**src/rtl/g9_stage_sequencer.sv**
```systemverilog
// g9_stage_sequencer: multi-cycle FETCH/DECODE/EXEC/MEM/WB stepper for the G9 core.
// Issues one-cycle enables for IR load, PC update, RF write and DMem access,
// honouring block-RAM read latency. Supports free-run, single-step and HALT.
module g9_stage_sequencer #(
  parameter int IMEM_LATENCY = 1,
  parameter int DMEM_LATENCY = 1,
  parameter int CNT_WIDTH    = 32
) (
  input  logic                 clk,
  input  logic                 reset,
  input  logic                 run,
  input  logic                 step_mode,
  input  logic                 step,
  input  logic                 mem_read,
  input  logic                 mem_write,
  input  logic                 reg_write,
  input  logic                 halt,
  output logic                 ir_load,
  output logic                 pc_en,
  output logic                 rf_we,
  output logic                 dmem_we,
  output logic                 dmem_re,
  output logic                 busy,
  output logic                 halted,
  output logic [2:0]           stage,
  output logic [CNT_WIDTH-1:0] retired
);

  typedef enum logic [2:0] {
    S_IDLE   = 3'd0,
    S_FETCH  = 3'd1,
    S_DECODE = 3'd2,
    S_EXEC   = 3'd3,
    S_MEM    = 3'd4,
    S_WB     = 3'd5,
    S_HALT   = 3'd6
  } state_t;

  localparam logic [2:0] IM_LAST = 3'(IMEM_LATENCY - 1);
  localparam logic [2:0] DM_LAST = 3'(DMEM_LATENCY - 1);

  state_t               r_state;
  logic [2:0]           r_wait;
  logic                 r_mr, r_mw, r_rw;
  logic [CNT_WIDTH-1:0] r_retired;

  logic w_imem_last, w_dmem_last, w_retire;

  assign w_imem_last = (r_wait == IM_LAST);
  assign w_dmem_last = (r_wait == DM_LAST);

  // Strobes come only from registered state, wait counter and latched flags.
  assign ir_load = (r_state == S_FETCH) && w_imem_last;
  assign w_retire = ((r_state == S_EXEC) && !(r_mr || r_mw || r_rw)) ||
                    ((r_state == S_MEM) && w_dmem_last && !r_mr) ||
                    (r_state == S_WB);
  assign pc_en   = w_retire;
  assign rf_we   = (r_state == S_WB);
  assign dmem_re = (r_state == S_MEM) && r_mr;
  // A load+store combination is treated as a load: no write.
  assign dmem_we = (r_state == S_MEM) && r_mw && !r_mr && (r_wait == 3'd0);
  assign busy    = (r_state != S_IDLE) && (r_state != S_HALT);
  assign halted  = (r_state == S_HALT);
  assign stage   = r_state;
  assign retired = r_retired;

  // Stage FSM, latency wait counter, decode-time flag latch and retire counter.
  always_ff @(posedge clk or negedge reset) begin
    if (!reset) begin
      r_state   <= S_IDLE;
      r_wait    <= 3'd0;
      r_mr      <= 1'b0;
      r_mw      <= 1'b0;
      r_rw      <= 1'b0;
      r_retired <= '0;
    end else begin
      case (r_state)
        S_IDLE: begin
          if (run && (!step_mode || step)) begin
            r_state <= S_FETCH;
            r_wait  <= 3'd0;
          end
        end
        S_FETCH: begin
          if (w_imem_last) begin
            r_state <= S_DECODE;
            r_wait  <= 3'd0;
          end else begin
            r_wait <= r_wait + 3'd1;
          end
        end
        S_DECODE: begin
          r_mr    <= mem_read;
          r_mw    <= mem_write;
          r_rw    <= reg_write;
          r_state <= halt ? S_HALT : S_EXEC;
        end
        S_EXEC: begin
          if (r_mr || r_mw) begin
            r_state <= S_MEM;
            r_wait  <= 3'd0;
          end else if (r_rw) begin
            r_state <= S_WB;
          end
        end
        S_MEM: begin
          if (w_dmem_last) begin
            r_wait <= 3'd0;
            if (r_mr) r_state <= S_WB;
          end else begin
            r_wait <= r_wait + 3'd1;
          end
        end
        S_WB:   ;
        S_HALT: ;
        default: begin
          r_state <= S_IDLE;
          r_wait  <= 3'd0;
        end
      endcase
      // Retire overrides the per-state next state: chain or fall back to IDLE.
      if (w_retire) begin
        r_retired <= r_retired + CNT_WIDTH'(1);
        r_state   <= (run && !step_mode) ? S_FETCH : S_IDLE;
        r_wait    <= 3'd0;
      end
    end
  end

endmodule

```
**config.mk**
```make
export PLATFORM = asap7
export DESIGN_NAME = g9_stage_sequencer
export DESIGN_NICKNAME = d
export VERILOG_FILES = /design/src/rtl/g9_stage_sequencer.sv
export SDC_FILE = /design/constraint.sdc
export NUM_CORES = 1
export LEC_CHECK = 0
export BUFFER_PORTS_ARGS = -buffer_cell BUFx2_ASAP7_75t_R
export CORE_ASPECT_RATIO = 2
export CORE_MARGIN = 1.2
export CORE_UTILIZATION = 46
export CORNER = BC
export DETAILED_ROUTE_END_ITERATION = 8
export PLACE_DENSITY_LB_ADDON = 0.05
export SYNTH_ARGS = -nofsm -noshare
export SYNTH_HDL_FRONTEND = slang
export SYNTH_SLANG_ARGS = --single-unit
```
**constraint.sdc**
```tcl
# times in ps, capacitances in fF
create_clock -name clk -period 340 [get_ports clk]
set_input_delay 68 -clock clk [delete_from_list [all_inputs] [get_ports clk]]
set_output_delay 68 -clock clk [all_outputs]
set_load 1 [all_outputs]
```
; Word-level counts from Yosys, hierarchy flattened
; Index checks and enable logic that the tools add are counted.
[word_totals]
reg_bits = 41
input_bits = 9
out_inout_bits = 42
elab_cells = 65
[op_classes]
n_addsub = 2
eq_ne = 15
mux = 15
reduce_logical = 27
[op_table]
columns = operator, n
row1 = 2-to-1 mux 3 bit, 12
row2 = "adder 32 x 1 -> 32 bit, second input constant", 1
row3 = one-hot mux 3 bit (6 select lines), 1
row4 = "!= test 3 bit, second input constant", 5
row5 = one-hot mux 3 bit (4 select lines), 1
row6 = logical AND 1 bit, 11
row7 = "equality test 3 bit, second input constant", 3
row8 = "equality test 3 x 2 -> 1 bit, second input constant", 2
row9 = logical NOT 3 bit, 2
row10 = AND reduction 6 bit, 1
row11 = logical OR 1 bit, 5
row12 = "!= test 2 x 1 -> 1 bit, second input constant", 2
row13 = "!= test 4 x 3 -> 1 bit, second input constant", 1
row14 = OR reduction 2 bit, 2
row15 = "adder 3 x 1 -> 3 bit, second input constant", 1
row16 = "equality test 3 x 1 -> 1 bit, second input constant", 1
row17 = logical NOT 1 bit, 3
row18 = "!= test 3 x 2 -> 1 bit, second input constant", 1
row19 = AND reduction 3 bit, 1
row20 = nonzero test 3 bit, 1
row21 = OR reduction 3 bit, 1
row22 = 2-to-1 mux 1 bit, 1

; Depth between registers and ports, before layout
; Gate-level depths: netlist (run 1).
[depth]
word_depth = 8
mapped_depth = 8
mapped_depth_nobuf = 6

; Worst setup path before layout (run 1)
; Ideal clock, no wire load.
[synth_path]
path_type = register to register
from = reg r_retired[2] (netlist: retired[2])
to = reg r_retired[20] (netlist: retired[20])
setup_ps = 15.3
arrival_time_ps = 210.0
t_required_ps = 324.7
slack_ps = 114.7
path_stages_with_launch = 7
n_path_buf = 1
period_less_slack_ps = 225.3
path_cell_list = DFFASRHQNx1 > OR5x1 > OR4x1 > BUFx3 > OR3x1 > OR4x1 > XNOR2x1
[synth_between]
elab_chain_cells = 1
[synth_lines]
columns = item, line_no
row1 = from (decl), 45  ; logic [CNT_WIDTH-1:0] r_retired;
row2 = from (signal assigned), 123  ; r_retired <= r_retired + CNT_WIDTH'(1);
row3 = adder 32 x 1 -> 32 bit, 123
; Every way passes these cells.
; A chain may end at the register's enable or synchronous reset.

; Worst setup path after layout (run 1)
[layout_path]
from = reg r_state[2] (netlist: stage[2])
to = out pc_en
[layout_between]
elab_chain_cells = 5
word_cells_on_any_way = 8
cone_classes = eq/ne: 3 / reduce/logical: 5
[layout_lines]
columns = item, line_no
row1 = from (decl), 42  ; state_t r_state;
row2 = from (signal assigned), 96  ; r_state <= halt ? S_HALT : S_EXEC;
row3 = from (signal assigned), 124  ; r_state <= (run && !step_mode) ? S_FETCH : S_IDLE;
row4 = equality test 3 bit, 55  ; ((r_state == S_MEM) && w_dmem_last && !r_mr) ||
row5 = logical AND 1 bit (2 in series), 55
row6 = logical OR 1 bit, 54  ; assign w_retire = ((r_state == S_EXEC) && !(r_mr || r_mw || r_rw)) ||
row7 = logical OR 1 bit (*), 55
row8 = to (decl), 19  ; output logic pc_en,
; Every way passes the cells marked *; elsewhere a longest branch is shown, timed or not.

==> results.sh, run 1 <==
export IMPL_die_area_sq_um=123.5
export IMPL_yosys_warnings=1
export IMPL_cts_tree="done"
export IMPL_ir_worst_vdd_mv=2.854
export IMPL_clock_latency_ps=43
export IMPL_vias_per_cell=5.762
export IMPL_wl_um=666
export IMPL_coreArea_sq_um=71.21
export IMPL_max_stage_delay_ps=72
export IMPL_grt_pass1_wl_um=1063
export IMPL_synthTopCellsByArea="DFFASRHQNx1, XNOR2x2, OR3x1"
export IMPL_ys_flop_type="DFFASRHQNx1"
export IMPL_outcome="completed"
export IMPL_synth_top_cells_by_count="DFFASRHQNx1, INVx1, XNOR2x2, OR3x1, OR4x1"
export IMPL_drc_errors=0
export IMPL_min_path_type="in2reg"
export IMPL_startpoint_type="register"
export IMPL_finalCritPeriodShare_pct=83.81
export IMPL_m2Wirelength_um=205
export IMPL_hold_viol_final=0
export IMPL_yosysUniqueCellTypes=31
export IMPL_max_clock_freq_ghz=3.509
export IMPL_vias=2368
export IMPL_setup_violations_final=0
export IMPL_grt_setup_unrepaired="false"
export IMPL_fillCellCount=425
export IMPL_drt_iter0_markers=48
export IMPL_slowest_stage="DFFASRHQNx1"
export IMPL_fin_crit_ps=285.0
export IMPL_cts_hold_buf=0
export IMPL_cts_setup_buffers=0
export IMPL_async_flop_share_pct=100.0
export IMPL_finClkSkew_ps=2.730
export IMPL_leakage_uw=0.02061
export IMPL_syn2layout_area_growth_pct=23.86
export IMPL_critPathKind="reg2out"
export IMPL_grt_pass1_vias=2279
export IMPL_overflow=0
export IMPL_die_w_um=8.481
export IMPL_fin_hold_ws_ps=38.14
export IMPL_n_antenna_cell=0
export IMPL_ctsResizeCount=0
export IMPL_ioPinCount=51
export IMPL_synth_area_sq_um=34.03
export IMPL_max_clock_path_buffers=2
export IMPL_die_y_um=14.56
export IMPL_fin_tns_setup_ps=0
export IMPL_synth_largest_area_cell="DFFASRHQNx1"
export IMPL_synth_seq_cells=41
export IMPL_worst_slew_pin_transition_ps=143.9
export IMPL_gp_congestion=0.5260
export IMPL_final_nets=331
export IMPL_syn_avg_cell_area_sq_um=0.1467
export IMPL_powerDensity_nw_per_um2=14180
export IMPL_clkSinkCount=41
export IMPL_dp_final_hpwl_um=513.5
export IMPL_cp_arrival_ps=217
export IMPL_layout_drive_gt1_share_pct=34.06
export IMPL_worstPathRequired_ps=272
export IMPL_drtPass1Iterations=2
export IMPL_post_route_util_pct=59.19
export IMPL_placed_cells=403
export IMPL_numCtsBuffers=5
export IMPL_crit_chain="INVx4 -> AND4x1 -> NOR3x1 -> INVx1 -> BUFx2"
export IMPL_cts_root_buf="BUFx4"
export IMPL_netlist_area_leader_share_pct=45.67
export IMPL_m4WireLength_um=54
export IMPL_cts_max_level=2
export IMPL_drv_cap=0
export IMPL_grtUsageTotal_pct=6.865
export IMPL_critPathMaxFanout=10
export IMPL_clkSlewWorstSetupHoldPaths_ps=18
export IMPL_slew_violations=0
export IMPL_antenna_left=0
export IMPL_routedWlPerCell_um=1.620
export IMPL_grt_max_degree=42
export IMPL_rows=44
export IMPL_relSlewSlack_pct=55.03
export IMPL_ys_seq_area_share_pct=45.67
export IMPL_layoutNonFillerInstCount=411
export IMPL_wl_m3_um=380
export IMPL_worst_setup_path_end_kind="primary output"
export IMPL_portBuffers=50
export IMPL_start_util_pct=47.79
export IMPL_syn_inst=232
-- worst max-delay path, delay by kind of cell, from the launching register on --
kind	cells	cell delay, ps
DFF	1	72
buffers and inverters	3	51
and+or+nand+nor	2	48
-- layout make-up --
class / instances / area, sq um / share of cell area (%)
Tie cell: 41 / 1.793 / 4.255
Timing Repair Buffer: 52 / 3.820 / 9.063
Multi-Input combinational cell: 137 / 15.59 / 36.98
Clock inverter: 2 / 0.1604 / 0.3805
Clock buffer: 6 / 0.6853 / 1.626
Sequential cell: 41 / 15.54 / 36.87
Inverter: 44 / 1.997 / 4.739
Tap cell: 88 / 2.566 / 6.088
-- stage by stage --
stage / cell area (sq um) / setup WS (ps) / total power (uW)
final: 42.15 / 55.05 / 597.7
after detailed placement: 41.31 / 80.81 / 486.6
after CTS: 42.15 / 55.47 / 601.4
after global placement: 41.31 / 83.39 / 486.0
after global routing: 42.15 / 47.30 / 619.7
after floorplan: 35.78 / 114.7 / 439.1
-- cell usage in the layout (no fill, tap or decap), types with 3 or more instances in the layout --
master,synthesis,final
OR5x1,8,8
DFFASRHQNx1,41,41
NAND2x1,3,3
AND2x2,11,11
OR3x1,21,21
NOR2x1,3,3
BUFx2,3,50
OR2x2,4,4
AO21x1,9,9
BUFx4,0,5
AND4x1,3,3
OR4x1,17,17
XNOR2x1,6,6
TIEHIx1,1,41
AND3x1,10,10
XNOR2x2,23,23
INVx1,41,41
OAI21x1,4,4
OA21x2,5,5
-- sequential cells by signal, summed over array words and instances (netlist names) --
register and flops:
r_mr 1, r_wait 3, r_rw 1, retired 32
r_mw 1, stage 3
-- logic make-up after synthesis --
family                    share of synthesized area [%]
and+or+nand+nor                                   22.92
buffers and inverters                             8.398
DFF                                               45.67
xor gates and xnor gates                          14.40
AOI/OAI and AO/OA                                 8.483
other                                            0.1285
-- worst paths after layout --
| path | from | endpoint | slack, ps | cells after the start |
|---|---|---|---|---|
| setup / recovery | stage[2] | pc_en | 55 | 5 |
| hold / removal | mem_write | r_mw | 38 | 2 |
| setup reg to reg | retired[2] | retired[18] | 77 | 5 |
| hold reg to reg | retired[31] | retired[31] | 42 | 2 |
| max in group asynchronous | reset | retired[18] | 261 | 1 |
| min in group asynchronous | reset | retired[31] | 45 | 1 |
-- per-layer routing --
metal,vias to the layer above,share of wire (%),GRT usage (%)
M1,903,-,-
M2,1332,31,11.91
M3,107,57,15.69
M4,26,8.1,2.737
M5,0,3.8,2.758
M6,0,0,0
M7,-,0,0
-- power by group --
part | switching (uW) | internal, uW
sequential | 34.5 | 155
combinational | 150 | 143
clock | 63.0 | 51.9
total | 247 | 350
Note: power is estimated with default switching activity, not from simulation.
==> inputs of run 2 (changes only) <==
--- a/config.mk
+++ b/config.mk
@@ -5,6 +5,7 @@
 export SDC_FILE = /design/constraint.sdc
 export NUM_CORES = 1
 export LEC_CHECK = 0
+export ABC_AREA = 1
 export BUFFER_PORTS_ARGS = -buffer_cell BUFx2_ASAP7_75t_R
 export CORE_ASPECT_RATIO = 2
 export CORE_MARGIN = 1.2
==> constraint.sdc (replaced) <==
# times in ps, capacitances in fF
create_clock -name clk -period 290 [get_ports clk]
set_input_delay 58 -clock clk [delete_from_list [all_inputs] [get_ports clk]]
set_output_delay 58 -clock clk [all_outputs]
set_load 1 [all_outputs]
==> results.sh, run 2 <==
export IMPL_outcome="completed"
export IMPL_cp_arrival_ps=223
export IMPL_synthTopCellsByArea="DFFASRHQNx1, NOR2x1, NAND2x1"
export IMPL_drt_iter0_markers=47
export IMPL_path_common_cell="NAND3x2"
export IMPL_ir_worst_vdd_mv=4.025
export IMPL_syn_avg_cell_area_sq_um=0.1311
export IMPL_worst_setup_path_end_kind="primary output"
export IMPL_clock_latency_ps=43
export IMPL_async_flop_share_pct=100.0
export IMPL_synth_seq_cells=41
export IMPL_fin_crit_ps=280.8
export IMPL_critPathMaxFanout=14
export IMPL_overflow=0
export IMPL_fillCellCount=582
export IMPL_netlist_area_leader_share_pct=33.67
export IMPL_slowest_stage="DFFASRHQNx1"
export IMPL_ctsResizeCount=0
export IMPL_syn2layout_area_growth_pct=20.06
export IMPL_final_cell_mix="NOR2x1, NAND2x1, BUFx2"
export IMPL_routedWlPerCell_um=1.696
export IMPL_grt_max_degree=42
export IMPL_finalCritPeriodShare_pct=96.82
export IMPL_die_area_sq_um=157.1
export IMPL_post_route_util_pct=57.33
export IMPL_hold_viol_final=0
export IMPL_clkSinkCount=41
export IMPL_synth_area_sq_um=46.16
export IMPL_numCtsBuffers=5
export IMPL_leakage_uw=0.02651
export IMPL_dp_final_hpwl_um=772.7
export IMPL_r2r_end="stage[0]"
export IMPL_relSlewSlack_pct=57.02
export IMPL_synth_most_common_cell="NOR2x1"
export IMPL_m4WireLength_um=44
export IMPL_final_nets=458
export IMPL_grt_pass1_wl_um=1518
export IMPL_max_stage_delay_ps=67
export IMPL_slew_violations=0
export IMPL_crit_path_end="pc_en"
export IMPL_min_path_type="in2reg"
export IMPL_antenna_left=0
export IMPL_finClkSkew_ps=2.918
export IMPL_grt_pass1_vias=3071
export IMPL_m2Wirelength_um=284
export IMPL_gp_congestion=0.5414
export IMPL_crit_chain="NAND2x2 -> NOR2x2 -> NAND3x2 -> NAND3x2 -> BUFx2"
export IMPL_die_y_um=16.57
export IMPL_layout_commonest_cell="NOR2x1"
export IMPL_rows=51
export IMPL_powerDensity_nw_per_um2=16370
export IMPL_max_clock_path_buffers=2
export IMPL_cts_root_buf="BUFx4"
export IMPL_critPathKind="reg2out"
export IMPL_ioPinCount=51
export IMPL_ys_seq_area_share_pct=33.67
export IMPL_grt_setup_unrepaired="false"
export IMPL_drv_cap=0
export IMPL_coreArea_sq_um=96.67
export IMPL_setup_violations_final=0
export IMPL_worstPathRequired_ps=232
export IMPL_die_w_um=9.483
export IMPL_portBuffers=50
export IMPL_layout_drive_gt1_share_pct=25.11
export IMPL_drc_errors=0
export IMPL_startpoint_type="register"
export IMPL_largest_reg_flops=32
export IMPL_start_util_pct=47.75
export IMPL_synth_largest_area_cell="DFFASRHQNx1"
export IMPL_synth_top_cells_by_count="NOR2x1, NAND2x1, INVx1, DFFASRHQNx1, OAI21x1"
export IMPL_syn_inst=352
export IMPL_clkSlewWorstSetupHoldPaths_ps=18
export IMPL_regToRegSetupSlack_ps=54
export IMPL_r2r_cells=8
export IMPL_vias=3022
export IMPL_vias_per_cell=5.475
export IMPL_regToRegStartpoint="stage[2]"
export IMPL_yosysUniqueCellTypes=30
export IMPL_grtUsageTotal_pct=7.656
export IMPL_cp_startpoint="stage[2]"
export IMPL_fin_tns_setup_ps=0
export IMPL_wl_m3_um=570
export IMPL_cts_max_level=2
export IMPL_worst_slew_pin_transition_ps=137.5
export IMPL_cts_tree="done"
export IMPL_ys_flop_type="DFFASRHQNx1"
export IMPL_max_clock_freq_ghz=3.562
export IMPL_drtPass1Iterations=3
export IMPL_n_antenna_cell=0
export IMPL_yosys_warnings=1
export IMPL_wl_um=936
export IMPL_hold_depth=2
run 2: report_power, final:
part	switching, uW	leakage [uW]	total, uW	internal, uW
Sequential	50.3	0.00424	244	194
Clock	75.9	0.000843	159	82.9
Combinational	317	0.0214	505	187
Total	443	0.0265	907	464
run 2: per-layer routing:
metal / share of wire (%) / vias up / track usage, %
M7: 0 / - / 0
M6: 0 / 0 / 0
M5: 4.0 / 0 / 2.679
M4: 4.7 / 37 / 1.653
M3: 61 / 107 / 19.25
M2: 30 / 1649 / 12.72
M1: - / 1229 / -
run 2: worst min path at each step:
stage | slack [ps] | endpoint | from
6_report | 26 | r_mr | mem_read
3_5_place_dp | 43 | retired[6] | retired[6]
4_1_cts | 25 | r_mr | mem_read
2_1_floorplan | 40 | retired[6] | retired[6]
3_3_place_gp | 42 | retired[6] | retired[6]
5_1_grt | 24 | r_mw | mem_write
run 2: layout make-up:
type | instances | area, sq um | share of cell area, %
well taps | 102 | 2.974 | 5.367
repair buffers | 58 | 4.461 | 8.051
clock buffers | 7 | 0.9185 | 1.657
tie cells | 41 | 1.793 | 3.236
clock inverters | 1 | 0.1021 | 0.1842
multi-input cells | 252 | 27.31 | 49.28
inverters | 50 | 2.318 | 4.183
flip-flops and latches | 41 | 15.54 | 28.05
run 2: cells by family (layout without fill, tap and decap cells):
family / count (synthesis) / after routing / share of synthesized area [%]
buffers and inverters: 58 / 116 / 7.075
other: 1 / 41 / 0.09476
xor gates and xnor gates: 21 / 21 / 7.391
AOI/OAI and AO/OA: 48 / 48 / 11.88
DFF: 41 / 41 / 33.67
and+or+nand+nor: 183 / 183 / 39.89
run 2: worst max-delay path: cells and delay by family, from the launching register on:
family,cells,cell delay (ps)
buffers and inverters,1,25
and+or+nand+nor,4,80
DFF,1,67
run 2: timing repair:
action | 4_1_cts | 5_1_grt
pin swaps | 0 | 1
setup endpoints to repair | 1 | 1
setup buffers | 3 | 1
hold buffers | 0 | 0
run 2: stage by stage:
step / instances / total power, uW / worst slack (ps) / hold slack (ps) / instance area (sq um)
after floorplan: 392 / 670.4 / 69.27 / 40.17 / 47.91
after global placement: 540 / 736.4 / 49.44 / 41.57 / 53.99
after detailed placement: 540 / 741.4 / 45.46 / 42.57 / 53.99
after CTS: 551 / 914.0 / 6.553 / 24.98 / 55.33
after global routing: 552 / 946.6 / 1.431 / 24.00 / 55.42
final: 552 / 907.0 / 9.220 / 26.23 / 55.42
==> inputs of run 3 (changes only) <==
--- a/config.mk
+++ b/config.mk
@@ -7,7 +7,7 @@
 export LEC_CHECK = 0
 export ABC_AREA = 1
 export BUFFER_PORTS_ARGS = -buffer_cell BUFx2_ASAP7_75t_R
-export CORE_ASPECT_RATIO = 2
+export CORE_ASPECT_RATIO = 0.7
 export CORE_MARGIN = 1.2
 export CORE_UTILIZATION = 46
 export CORNER = BC
==> results.sh, run 3 (synthesis results as in run 2) <==
export IMPL_dp_final_hpwl_um=715.1
export IMPL_layoutNonFillerInstCount=508
export IMPL_crit_chain="NAND2x2 -> NOR2x2 -> NAND3x2 -> NAND3x2 -> BUFx2"
export IMPL_antenna_left=0
export IMPL_layout_drive_gt1_share_pct=24.78
export IMPL_max_stage_delay_ps=68
export IMPL_final_cell_mix="NOR2x1, NAND2x1, BUFx2"
export IMPL_regToRegStartpoint="stage[2]"
export IMPL_dp_slack_ps=44.91
export IMPL_p_comb_share_pct=57.6
export IMPL_overflow=0
export IMPL_drc_errors=0
export IMPL_seqPwrFrac_pct=27.7
export IMPL_clkSlewWorstSetupHoldPaths_ps=19
export IMPL_clkPwrFrac_pct=14.7
export IMPL_grt_use_m3_pct=12.75
export IMPL_drv_cap=0
export IMPL_fillCellCount=586
export IMPL_drt_iter0_markers=50
export IMPL_post_route_util_pct=56.02
export IMPL_startpoint_type="register"
export IMPL_grt_setup_unrepaired="false"
export IMPL_m2Wirelength_um=436
export IMPL_slowest_stage="DFFASRHQNx1"
export IMPL_regToRegSetupSlack_ps=52
export IMPL_cp_startpoint="stage[2]"
export IMPL_r2r_end="retired[4]"
export IMPL_r2r_cells=7
export IMPL_n_antenna_cell=0
export IMPL_power_switching_uw=435.5
export IMPL_critical_path_depth=5
export IMPL_max_clock_path_buffers=2
export IMPL_layout_commonest_cell="NOR2x1"
export IMPL_wl_m3_um=374
export IMPL_cts_root_buf="BUFx4"
export IMPL_path_common_cell="NAND3x2"
export IMPL_rows=30
export IMPL_powerDensity_nw_per_um2=16330
export IMPL_die_w_um=14.37
export IMPL_routedWlPerCell_um=1.762
export IMPL_relSlewSlack_pct=57.29
export IMPL_worstPathRequired_ps=232
export IMPL_syn2layout_area_growth_pct=16.77
export IMPL_top_usage_layer="M2"
export IMPL_drtPass1Iterations=3
export IMPL_finalCritPeriodShare_pct=95.27
export IMPL_portBuffers=50
export IMPL_cp_top_family="simple AND/OR/NAND/NOR gates"
export IMPL_hold_viol_final=0
export IMPL_start_util_pct=47.97
export IMPL_grt_util_m2_pct=18.75
export IMPL_grt_pass1_vias=2900
export IMPL_clock_latency_ps=43
export IMPL_crit_buf_inv=1
export IMPL_ioPinCount=51
export IMPL_cts_max_level=2
export IMPL_crit_path_end="pc_en"
export IMPL_clkSinkCount=41
export IMPL_setup_violations_final=0
export IMPL_m4_usage_pct=2.562
export IMPL_grtUsageTotal_pct=7.317
export IMPL_critPathMaxFanout=11
export IMPL_swShare_pct=49.47
export IMPL_ir_worst_vdd_mv=4.855
export IMPL_worst_slew_pin_transition_ps=136.7
export IMPL_die_y_um=10.78
export IMPL_largest_reg_flops=32
export IMPL_grt_max_degree=42
export IMPL_m4WireLength_um=56
export IMPL_ctsResizeCount=0
export IMPL_cts_tree="done"
export IMPL_wl_um=895
export IMPL_coreArea_sq_um=96.23
export IMPL_max_clock_freq_ghz=3.620
export IMPL_slew_violations=0
export IMPL_gp_congestion=0.5468
export IMPL_vias_per_cell=6.146
export IMPL_grt_pass1_wl_um=1436
export IMPL_min_path_type="in2reg"
export IMPL_die_area_sq_um=155.0
export IMPL_numCtsBuffers=5
export IMPL_finClkSkew_ps=3.100
export IMPL_vias=3122
export IMPL_cp_arrival_ps=218
export IMPL_fin_crit_ps=276.3
export IMPL_worst_setup_path_end_kind="primary output"
export IMPL_fin_hold_ws_ps=25.97
export IMPL_layout_setup_ws_ps=13.73
export IMPL_critPathKind="reg2out"
export IMPL_fin_tns_setup_ps=0
export IMPL_final_nets=457
export IMPL_placed_cells=498
export IMPL_leakage_uw=0.02623
export IMPL_internal_power_uw=444.9
export IMPL_outcome="completed"
==> run 3: worst min path at each step <==
stage	startpoint	depth (start not counted)	to
floorplan	retired[6]	1	retired[6]
global placement	retired[6]	1	retired[6]
detailed placement	retired[6]	1	retired[6]
CTS	mem_write	2	r_mw
global route	mem_write	2	r_mw
finish	mem_write	2	r_mw
==> run 3: power groups by stage <==
stage / Combinational, uW / Clock [uW] / Sequential, uW
after floorplan: 429 / 0 / 242
after global placement: 482 / 0 / 258
after detailed placement: 485 / 0 / 259
after CTS: 486 / 133 / 255
after global routing: 531 / 139 / 246
final: 507 / 130 / 244
==> run 3: cell type report <==
cell class	count	area (sq um)	area share, %
Clock buffer	7	0.7582	1.407
Inverter	50	2.318	4.301
Multi-Input combinational cell	252	27.31	50.66
Sequential cell	41	15.54	28.83
Tap cell	60	1.750	3.246
Tie cell	41	1.793	3.327
Timing Repair Buffer	57	4.432	8.223
==> run 3: stage by stage <==
step                      instance area (sq um)  power, uW
after floorplan                           47.91      670.4
after global placement                    52.82      739.3
after detailed placement                  52.82      744.0
after CTS                                 53.58      873.9
after global routing                      53.90      916.7
final                                     53.90      880.4
==> run 3: metal layers <==
layer	share of wire (%)	up-vias
M6	0	0
M3	42	117
M1	-	1225
M2	49	1750
M4	6.3	30
M5	3.1	0
M7	0	-
==> run 3: what timing repair did <==
item	CTS	global route
endpoints found under the hold margin	0	0
hold buffers	0	0
setup buffers	0	3
setup endpoints to repair	0	1
